### src/rtl/display_scan_counter_pkg.sv
// ============================================================================
//  disp_pkg
//  Shared types and helpers for the multiplexed seven-segment display scanner.
//  Revision: 1.0
// ============================================================================
`default_nettype none

package disp_pkg;

    localparam int NUM_DIGITS = 4;

    typedef enum logic {
        ST_BLANK = 1'b0,
        ST_SHOW  = 1'b1
    } state_t;

    // Active-high one-hot digit pattern for a 2-bit digit index.
    function automatic logic [NUM_DIGITS-1:0] onehot4(input logic [1:0] idx);
        onehot4 = 4'b0001 << idx;
    endfunction

endpackage

`default_nettype wire

### src/rtl/display_scan_counter_prescaler.sv
// ============================================================================
//  scan_prescaler
//  Divides the system clock down to a one-cycle tick every DIV_MAX enabled clocks.
//  Revision: 1.0
// ============================================================================
`default_nettype none

module scan_prescaler #(
    parameter int DIV_MAX = 50000
) (
    input  logic clock,
    input  logic reset,
    input  logic enable,
    output logic tick
);

    localparam int              c_dw       = $clog2(DIV_MAX);
    localparam logic [c_dw-1:0] c_div_last = c_dw'(DIV_MAX - 1);

    logic [c_dw-1:0] div_cnt_q;
    logic [c_dw-1:0] div_cnt_d;
    logic            w_at_last;

    assign w_at_last = (div_cnt_q == c_div_last);
    // A frozen counter parked on its last value must not fire while disabled.
    assign tick      = enable && w_at_last;

    always_comb begin
        div_cnt_d = div_cnt_q;
        if (enable) begin
            div_cnt_d = w_at_last ? '0 : div_cnt_q + 1'b1;
        end
    end

    always_ff @(posedge clock or posedge reset) begin
        if (reset) begin
            div_cnt_q <= '0;
        end else begin
            div_cnt_q <= div_cnt_d;
        end
    end

endmodule

`default_nettype wire

### src/rtl/display_scan_counter.sv
// ============================================================================
//  display_scan_counter
//  Digit index and anode scanner for a 4-digit multiplexed display, with a
//  blanking gap after every digit change.
//  Revision: 1.0
// ============================================================================
`default_nettype none

module display_scan_counter
    import disp_pkg::*;
#(
    parameter int DIV_MAX          = 50000,
    parameter int BLANK_CYCLES     = 16,
    parameter int ANODE_ACTIVE_LOW = 1
) (
    input  logic       clock,
    input  logic       reset,
    input  logic       enable,
    output logic       saida1Contador,
    output logic       saida2Contador,
    output logic [3:0] anode,
    output logic       frame_done
);

    localparam int              c_bw         = (BLANK_CYCLES > 0) ? $clog2(BLANK_CYCLES + 1) : 1;
    localparam logic [c_bw-1:0] c_blank_last = c_bw'((BLANK_CYCLES > 0) ? BLANK_CYCLES - 1 : 0);

    generate
        if (DIV_MAX < 2 || BLANK_CYCLES < 0 || BLANK_CYCLES >= DIV_MAX) begin : g_bad_params
            $error("display_scan_counter: need DIV_MAX >= 2 and 0 <= BLANK_CYCLES < DIV_MAX");
        end
    endgenerate

    state_t          state_q;
    state_t          state_d;
    logic [1:0]      idx_q;
    logic [1:0]      idx_d;
    logic [c_bw-1:0] blank_cnt_q;
    logic [c_bw-1:0] blank_cnt_d;
    logic            frame_done_q;
    logic            frame_done_d;
    logic            w_tick;
    logic            w_blank_done;
    logic [3:0]      w_lit;

    scan_prescaler #(
        .DIV_MAX (DIV_MAX)
    ) u_prescaler (
        .clock  (clock),
        .reset  (reset),
        .enable (enable),
        .tick   (w_tick)
    );

    // With no blanking configured the blank state still occupies one clock.
    assign w_blank_done = (BLANK_CYCLES == 0) || (blank_cnt_q == c_blank_last);

    always_comb begin
        state_d      = state_q;
        idx_d        = idx_q;
        blank_cnt_d  = blank_cnt_q;
        frame_done_d = 1'b0;
        if (!enable) begin
            state_d     = ST_BLANK;
            blank_cnt_d = '0;
        end else if (state_q == ST_BLANK) begin
            if (w_blank_done) begin
                state_d     = ST_SHOW;
                blank_cnt_d = '0;
            end else begin
                blank_cnt_d = blank_cnt_q + 1'b1;
            end
        end else if (w_tick) begin
            idx_d        = idx_q + 1'b1;
            state_d      = ST_BLANK;
            blank_cnt_d  = '0;
            frame_done_d = (idx_q == 2'd3);
        end
    end

    always_ff @(posedge clock or posedge reset) begin
        if (reset) begin
            state_q      <= ST_BLANK;
            idx_q        <= 2'd0;
            blank_cnt_q  <= '0;
            frame_done_q <= 1'b0;
        end else begin
            state_q      <= state_d;
            idx_q        <= idx_d;
            blank_cnt_q  <= blank_cnt_d;
            frame_done_q <= frame_done_d;
        end
    end

    assign w_lit          = (state_q == ST_SHOW) ? onehot4(idx_q) : 4'b0000;
    assign anode          = (ANODE_ACTIVE_LOW != 0) ? ~w_lit : w_lit;
    assign saida1Contador = idx_q[1];
    assign saida2Contador = idx_q[0];
    assign frame_done     = frame_done_q;

endmodule

`default_nettype wire

### config.mk
export PLATFORM = ihp-sg13g2
export DESIGN_NAME = display_scan_counter
export DESIGN_NICKNAME = d
export VERILOG_FILES = /design/src/rtl/display_scan_counter_pkg.sv /design/src/rtl/display_scan_counter_prescaler.sv /design/src/rtl/display_scan_counter.sv
export SDC_FILE = /design/constraint.sdc
export NUM_CORES = 1
export LEC_CHECK = 0
export ABC_CLOCK_PERIOD_IN_PS = 2390
export BUFFER_PORTS_ARGS = -buffer_cell sg13g2_buf_2
export CAP_MARGIN = 20
export CORE_AREA = 18 18 86 89
export CTS_BUF_LIST = sg13g2_buf_8
export CTS_CLUSTER_DIAMETER = 50
export DETAILED_ROUTE_END_ITERATION = 8
export DIE_AREA = 0 0 104 107
export PLACE_DENSITY = 0.8
export REMOVE_ABC_BUFFERS = 1
export SETUP_SLACK_MARGIN = 0.4
export SLEW_MARGIN = 5
export SYNTH_ARGS = -nofsm -noshare
export SYNTH_HDL_FRONTEND = slang
export SYNTH_SLANG_ARGS = --single-unit
### constraint.sdc
create_clock -name clock -period 2.39 [get_ports clock]
set_input_delay 0.3585 -clock clock [delete_from_list [all_inputs] [get_ports clock]]
set_output_delay 0.3585 -clock clock [all_outputs]
set_load 0.05 [all_outputs]
==> results of run 1 <==
-- final cells by class --
class / instances / area (sq um) / share of cell area (%)
clock buffer: 5 / 117.9 / 4.783
clock inverter: 3 / 16.33 / 0.6623
inverter: 5 / 27.22 / 1.104
multi-input combinational: 91 / 939.9 / 38.12
sequential: 25 / 1225 / 49.67
timing repair buffer: 17 / 139.7 / 5.666
-- synthesized netlist by cell type (all sizes together) --
master / count / share of area (%)
dfrbpq: 25 / 55
and4: 5 / 3.3
a21o: 1 / 0.57
nand2: 14 / 4.6
nor2b: 6 / 2.6
nand3: 5 / 2.0
nor2: 7 / 2.3
or2: 1 / 0.41
nand2b: 1 / 0.41
or3: 1 / 0.57
and3: 1 / 0.57
a21oi: 6 / 2.4
nor4: 4 / 2.0
buf: 4 / 1.7
inv: 5 / 1.2
nor3: 1 / 0.41
xnor2: 8 / 5.2
xor2: 7 / 4.6
nand4: 7 / 3.4
and2: 3 / 1.3
o21ai: 11 / 4.5
nand3b: 2 / 1.1
-- metal layers --
metal	global-route usage, %	vias up
Metal5	0	-
Metal4	0.3204	0
Metal3	6.473	33
Metal2	13.41	421
Metal1	-	492
-- cells in the final DEF, fill, tap and decap left out, types with 2 or more instances in the layout --
cell type / netlist / final
nand3b_1: 2 / 2
buf_1: 2 / 8
nand3_1: 5 / 5
inv_1: 5 / 8
buf_8: 0 / 5
nor2_1: 7 / 7
xor2_1: 7 / 7
nand4_1: 7 / 7
buf_2: 1 / 9
and2_1: 2 / 2
a21oi_1: 6 / 6
o21ai_1: 11 / 11
xnor2_1: 8 / 8
nor4_1: 4 / 4
dfrbpq_1: 25 / 25
and4_1: 5 / 5
nor2b_1: 5 / 5
nand2_1: 14 / 14
-- cells by family after synthesis --
family | Yosys count | synth area share (%)
buf+inv | 9 | 2.929
compound gates | 18 | 7.486
flops | 25 | 54.92
simple gates | 58 | 24.90
xor+xnor | 15 | 9.764
-- path summary, 6_finish.rpt --
check                           slack, ns                     start                         to  cells past startpoint
worst max-delay path                 1.05                    enable   u_prescaler.div_cnt_q[9]                      6
worst min-delay path                 0.29  u_prescaler.div_cnt_q[7]   u_prescaler.div_cnt_q[7]                      1
worst max register to register       1.08  u_prescaler.div_cnt_q[6]             blank_cnt_q[3]                      4
worst min register to register       0.29  u_prescaler.div_cnt_q[7]   u_prescaler.div_cnt_q[7]                      1
max in group asynchronous            1.44                     reset  u_prescaler.div_cnt_q[10]                      4
min in group asynchronous            0.54                     reset                   idx_q[1]                      2
-- metrics by stage --
stage	power, W	hold slack [ns]	worst slack, ns	utilization, %	cells
detailed placement	0.0007593	0.2884	0.9084	50.63	138
CTS	0.001021	0.2990	1.059	53.55	146
global placement	0.0007544	0.2723	0.9773	50.63	138
global route	0.001054	0.3063	0.9364	53.55	146
floorplan	0.0007293	0.2488	1.223	-	121
finish	0.001015	0.2944	1.050	53.55	146
-- registers in the layout, summed over array words and instances (netlist names) --
| name | cells |
|---|---|
| blank_cnt_q | 5 |
| frame_done | 1 |
| idx_q | 2 |
| state_q | 1 |
| u_prescaler.div_cnt_q | 16 |
-- power breakdown --
part | internal, W | switching, W
sequential | 0.000641 | 0.0000405
clock | 0.000158 | 0.000102
combinational | 0.0000360 | 0.0000368
total | 0.000836 | 0.000179
==> results.py, run 1 <==
metrics = {
    "routing": {
        "via_per_inst": 6.479,
        "routed.top_layer": "Metal4",
        "wl_metal4_um": 138,
        "wl_mm": 3.416,
        "ant_nets": 0,
        "vias": 946,
        "metal2Wirelength_mm": 1.921,
        "wl_metal3_mm": 1.356,
        "detail_route.wl_per_cell_um": 23.40,
        "drtIter0Drc": 78,
        "drc": 0,
        "firstDrtPassIters": 4,
    },
    "timing": {
        "slew_viol_final": 0,
        "post-route-min-period_ns": 1.340,
        "timing.slew.headroom_pct": 85.27,
        "fmax_mhz": 746.2,
        "skew_ns": 0.001153,
        "rsz0062_at_grt": "no",
        "setup_tns_ns": 0,
        "timing.final.crit_share_pct": 56.08,
        "finalSetupViolCount": 0,
        "tightest_slew_ns": 0.3695,
        "drv_fanout": 0,
        "hold_viol": 0,
    },
    "die": {
        "num_rows": 18,
        "coreArea_sq_um": 4605,
        "n_tap_cell": 0,
        "die_height_um": 107,
        "start_util_pct": 48.42,
        "dieArea_sq_um": 11130,
        "io-pin-count": 10,
        "die_w_um": 104,
    },
    "clock_tree": {
        "clockRootBuffer": "buf_8",
        "cts_setup_buffers": 0,
        "cts_resized": 0,
        "clock_latency_ns": 0.14,
        "cts_hold_buf": 0,
        "clockBufferDepth": 2,
        "cts_sinks": 25,
        "clkTransAtPathRegs_ns": 0.03,
        "cts_buffers": 5,
        "cts_tree": "done",
        "htree_levels": 2,
    },
    "placement": {
        "placed_area_sq_um": 2332,
        "io_buffers": 9,
        "place_hpwl_mm": 2.645,
        "place_congestion": 0.4559,
    },
    "setup_path": {
        "worst_path_largest_cell_delay_ns": 0.32,
        "cp_top_family": "simple AND/OR/NAND/NOR gates",
        "worstPathRequired_ns": 2.40,
        "crit_type": "primary input to flip-flop",
        "worst_ep_arrival_time_ns": 1.35,
        "end_kind": "flip-flop",
        "cp_cell_sequence": "buf_2 -> and4_1 -> buf_1 -> nand2_1 -> nor3_1 -> nor2_1",
        "slowest_stage": "nor3_1",
        "crit_buf_inv": 2,
        "critPathLaunchType": "primary input",
        "critPathMaxFanout": 7,
    },
    "pwr": {
        "worst_ir_drop_vdd_mv": 2.267,
        "leakage_nw": 146.2,
        "p_per_area_nw_per_um2": 411.6,
    },
    "finish": {
        "area_growth_pct": 10.58,
        "nets": 148,
        "layout-drive-gt1-share_pct": 10.96,
        "antennaDiodeCount": 0,
        "final_area_sq_um": 2466,
        "fill_cells": 250,
    },
    "global_routing": {
        "grt_pass1_vias": 955,
        "grt_pass1_wl_mm": 5.666,
        "grtUsageTotal_pct": 4.771,
        "grt_max_degree": 9,
        "antenna_found_initial": 0,
        "overflow": 0,
    },
    "synthesis": {
        "syn_area_sq_um": 2230,
        "synth_cell_types": 26,
        "ys_ff_latch": 25,
        "ys_seq_area_share_pct": 54.92,
        "syn_area_per_cell_sq_um": 17.84,
        "syn-instance-count": 125,
        "yosysWarnings": 1,
    },
    "status": {
        "status": "completed",
    },
    "min_path": {
        "hold_path_class": "flip-flop to flip-flop",
    },
    "run": {
        "max-cap-violations": 0,
    },
}
(Power assumes the default switching activity.)
==> run 2: changes to the inputs <==
ABC_CLOCK_PERIOD_IN_PS = 1400   (was 2390)
clock period = 1.4 ns   (was 2.39 ns; I/O delays follow)
==> results.py, run 2 (synthesis gave the netlist of run 1 again) <==
metrics = {
    "die": {
        "n_tap_cell": 0,
        "num_rows": 18,
        "dieArea_sq_um": 11130,
        "die_height_um": 107,
        "start_util_pct": 48.42,
        "die_w_um": 104,
        "coreArea_sq_um": 4605,
        "io-pin-count": 10,
    },
    "pwr": {
        "worst_ir_drop_vdd_mv": 12.94,
        "power_w": 0.001794,
        "p_per_area_nw_per_um2": 656.1,
        "leakage_nw": 134.6,
    },
    "setup_path": {
        "slowest_stage": "and4_2",
        "crit_type": "flip-flop to flip-flop",
        "r2r-end": "idx_q[1]",
        "end_kind": "flip-flop",
        "cp_cell_sequence": "and4_2 -> nand2_2 -> nor4_2 -> xor2_1",
        "ff2ff_path_depth": 4,
        "worst_ep_arrival_time_ns": 1.03,
        "critPathLaunchType": "flip-flop",
        "worst_path_largest_cell_delay_ns": 0.23,
        "r2r-start": "u_prescaler.div_cnt_q[2]",
        "worstPathRequired_ns": 1.42,
        "r2r_slack_ns": 0.39,
        "critPathMaxFanout": 5,
    },
    "finish": {
        "fill_cells": 232,
        "layout-drive-gt1-share_pct": 28.31,
        "nets": 168,
        "largest_reg_flops": 16,
        "layout_commonest_cell": "buf_1",
        "largest_register": "u_prescaler.div_cnt_q",
        "layout_common_cells": "buf_1 (22), dfrbpq_1 (14), buf_2 (13), nand2_1 (12)",
        "reg_top3": "u_prescaler.div_cnt_q (16), blank_cnt_q (5), idx_q (2)",
        "area_growth_pct": 22.62,
        "antennaDiodeCount": 0,
    },
    "clock_tree": {
        "cts_hold_buf": 0,
        "htree_levels": 2,
        "clock_latency_ns": 0.14,
        "clkTransAtPathRegs_ns": 0.03,
        "clockBufferDepth": 2,
        "cts_tree": "done",
        "cts_buffers": 5,
        "clockRootBuffer": "buf_8",
        "cts_sinks": 25,
    },
    "routing": {
        "firstDrtPassIters": 4,
        "wl_mm": 3.952,
        "vias": 1085,
        "via_per_inst": 6.536,
        "drc": 0,
        "detail_route.wl_per_cell_um": 23.81,
        "drtIter0Drc": 113,
        "ant_nets": 0,
    },
    "min_path": {
        "min_to": "blank_cnt_q[3]",
        "hold_path_class": "primary input to flip-flop",
        "min_path_cells": 3,
        "min_from": "enable",
    },
    "timing": {
        "tightest_slew_ns": 0.2318,
        "post-route-min-period_ns": 1.013,
        "timing.slew.headroom_pct": 90.75,
        "hold_viol": 0,
        "rsz0062_at_grt": "yes",
        "slew_viol_final": 0,
        "setup_tns_ns": 0,
        "fmax_mhz": 986.8,
        "timing.final.crit_share_pct": 72.38,
        "finalSetupViolCount": 0,
        "drv_fanout": 0,
        "skew_ns": 0.001762,
    },
    "global_routing": {
        "grt_max_degree": 9,
        "grtUsageTotal_pct": 4.704,
        "antenna_found_initial": 0,
        "grt_pass1_wl_mm": 5.702,
        "grt_pass1_vias": 962,
        "overflow": 0,
    },
    "placement": {
        "place_hpwl_mm": 2.423,
        "place_congestion": 0.4551,
        "io_buffers": 9,
    },
    "run": {
        "max-cap-violations": 0,
    },
    "status": {
        "status": "completed",
    },
}
run 2: cell count changes in the layout (fill, tap and decap cells not counted), moves of 3 or more:
cell,change
nor2_1,-3
dfrbpq_2,+11
nor2_2,+3
a21oi_2,+4
buf_2,+4
dfrbpq_1,-11
a21oi_1,-4
buf_1,+14
run 2: worst max path at each step:
| stage | slack, ns | start | to |
|---|---|---|---|
| 6_report | 0.39 | u_prescaler.div_cnt_q[2] | idx_q[1] |
| 5_1_grt | 0.31 | u_prescaler.div_cnt_q[7] | u_prescaler.div_cnt_q[14] |
| 4_1_cts | 0.40 | u_prescaler.div_cnt_q[8] | idx_q[1] |
| 3_5_place_dp | 0.19 | enable | u_prescaler.div_cnt_q[14] |
| 3_3_place_gp | 0.23 | enable | u_prescaler.div_cnt_q[14] |
| 2_1_floorplan | 0.27 | idx_q[1] | frame_done |
run 2: layout make-up:
cell class / instances / area, sq um / share of cell area (%)
flip-flops and latches: 25 / 1245 / 45.52
repair buffers: 37 / 315.7 / 11.55
multi-input cells: 91 / 1011 / 36.96
inverters: 5 / 29.03 / 1.062
clock buffers: 5 / 117.9 / 4.313
clock inverters: 3 / 16.33 / 0.5972
run 2: per-layer routing:
layer / part of all wire, % / wire length, um / global-route usage [%] / vias up
Metal5: 0 / 0 / 0 / -
Metal4: 6.0 / 238 / 0 / 0
Metal1: - / - / - / 534
Metal2: 58 / 2296 / 13.59 / 506
Metal3: 36 / 1418 / 6.342 / 45
run 2: worst max-delay path: cells and delay by family, from the launching register on:
kind          cells  cell delay, ns
simple gates      3            0.55
xor+xnor          1            0.14
flops             1            0.19
run 2: where the power goes:
group / switching [W] / internal (W)
sequential: 0.0000627 / 0.00111
combinational: 0.0000933 / 0.0000893
clock: 0.000169 / 0.000270
total: 0.000325 / 0.00147
run 2: timing repair:
item / CTS / global route
setup buffers: 11 / 8
gates resized for setup: 14 / 17
setup endpoints to repair: 20 / 23
pin swaps: 9 / 12
run 2: through the flow:
stage	instance area (sq um)	setup slack (ns)	instances	hold WS (ns)	util (%)
2_1_floorplan	2192	0.2690	121	0.2488	-
3_3_place_gp	2339	0.2277	139	0.2700	50.79
3_5_place_dp	2339	0.1931	139	0.2678	50.79
4_1_cts	2618	0.3985	158	0.2523	56.86
5_1_grt	2734	0.3137	166	0.2828	59.38
6_report	2734	0.3867	166	0.2728	59.38
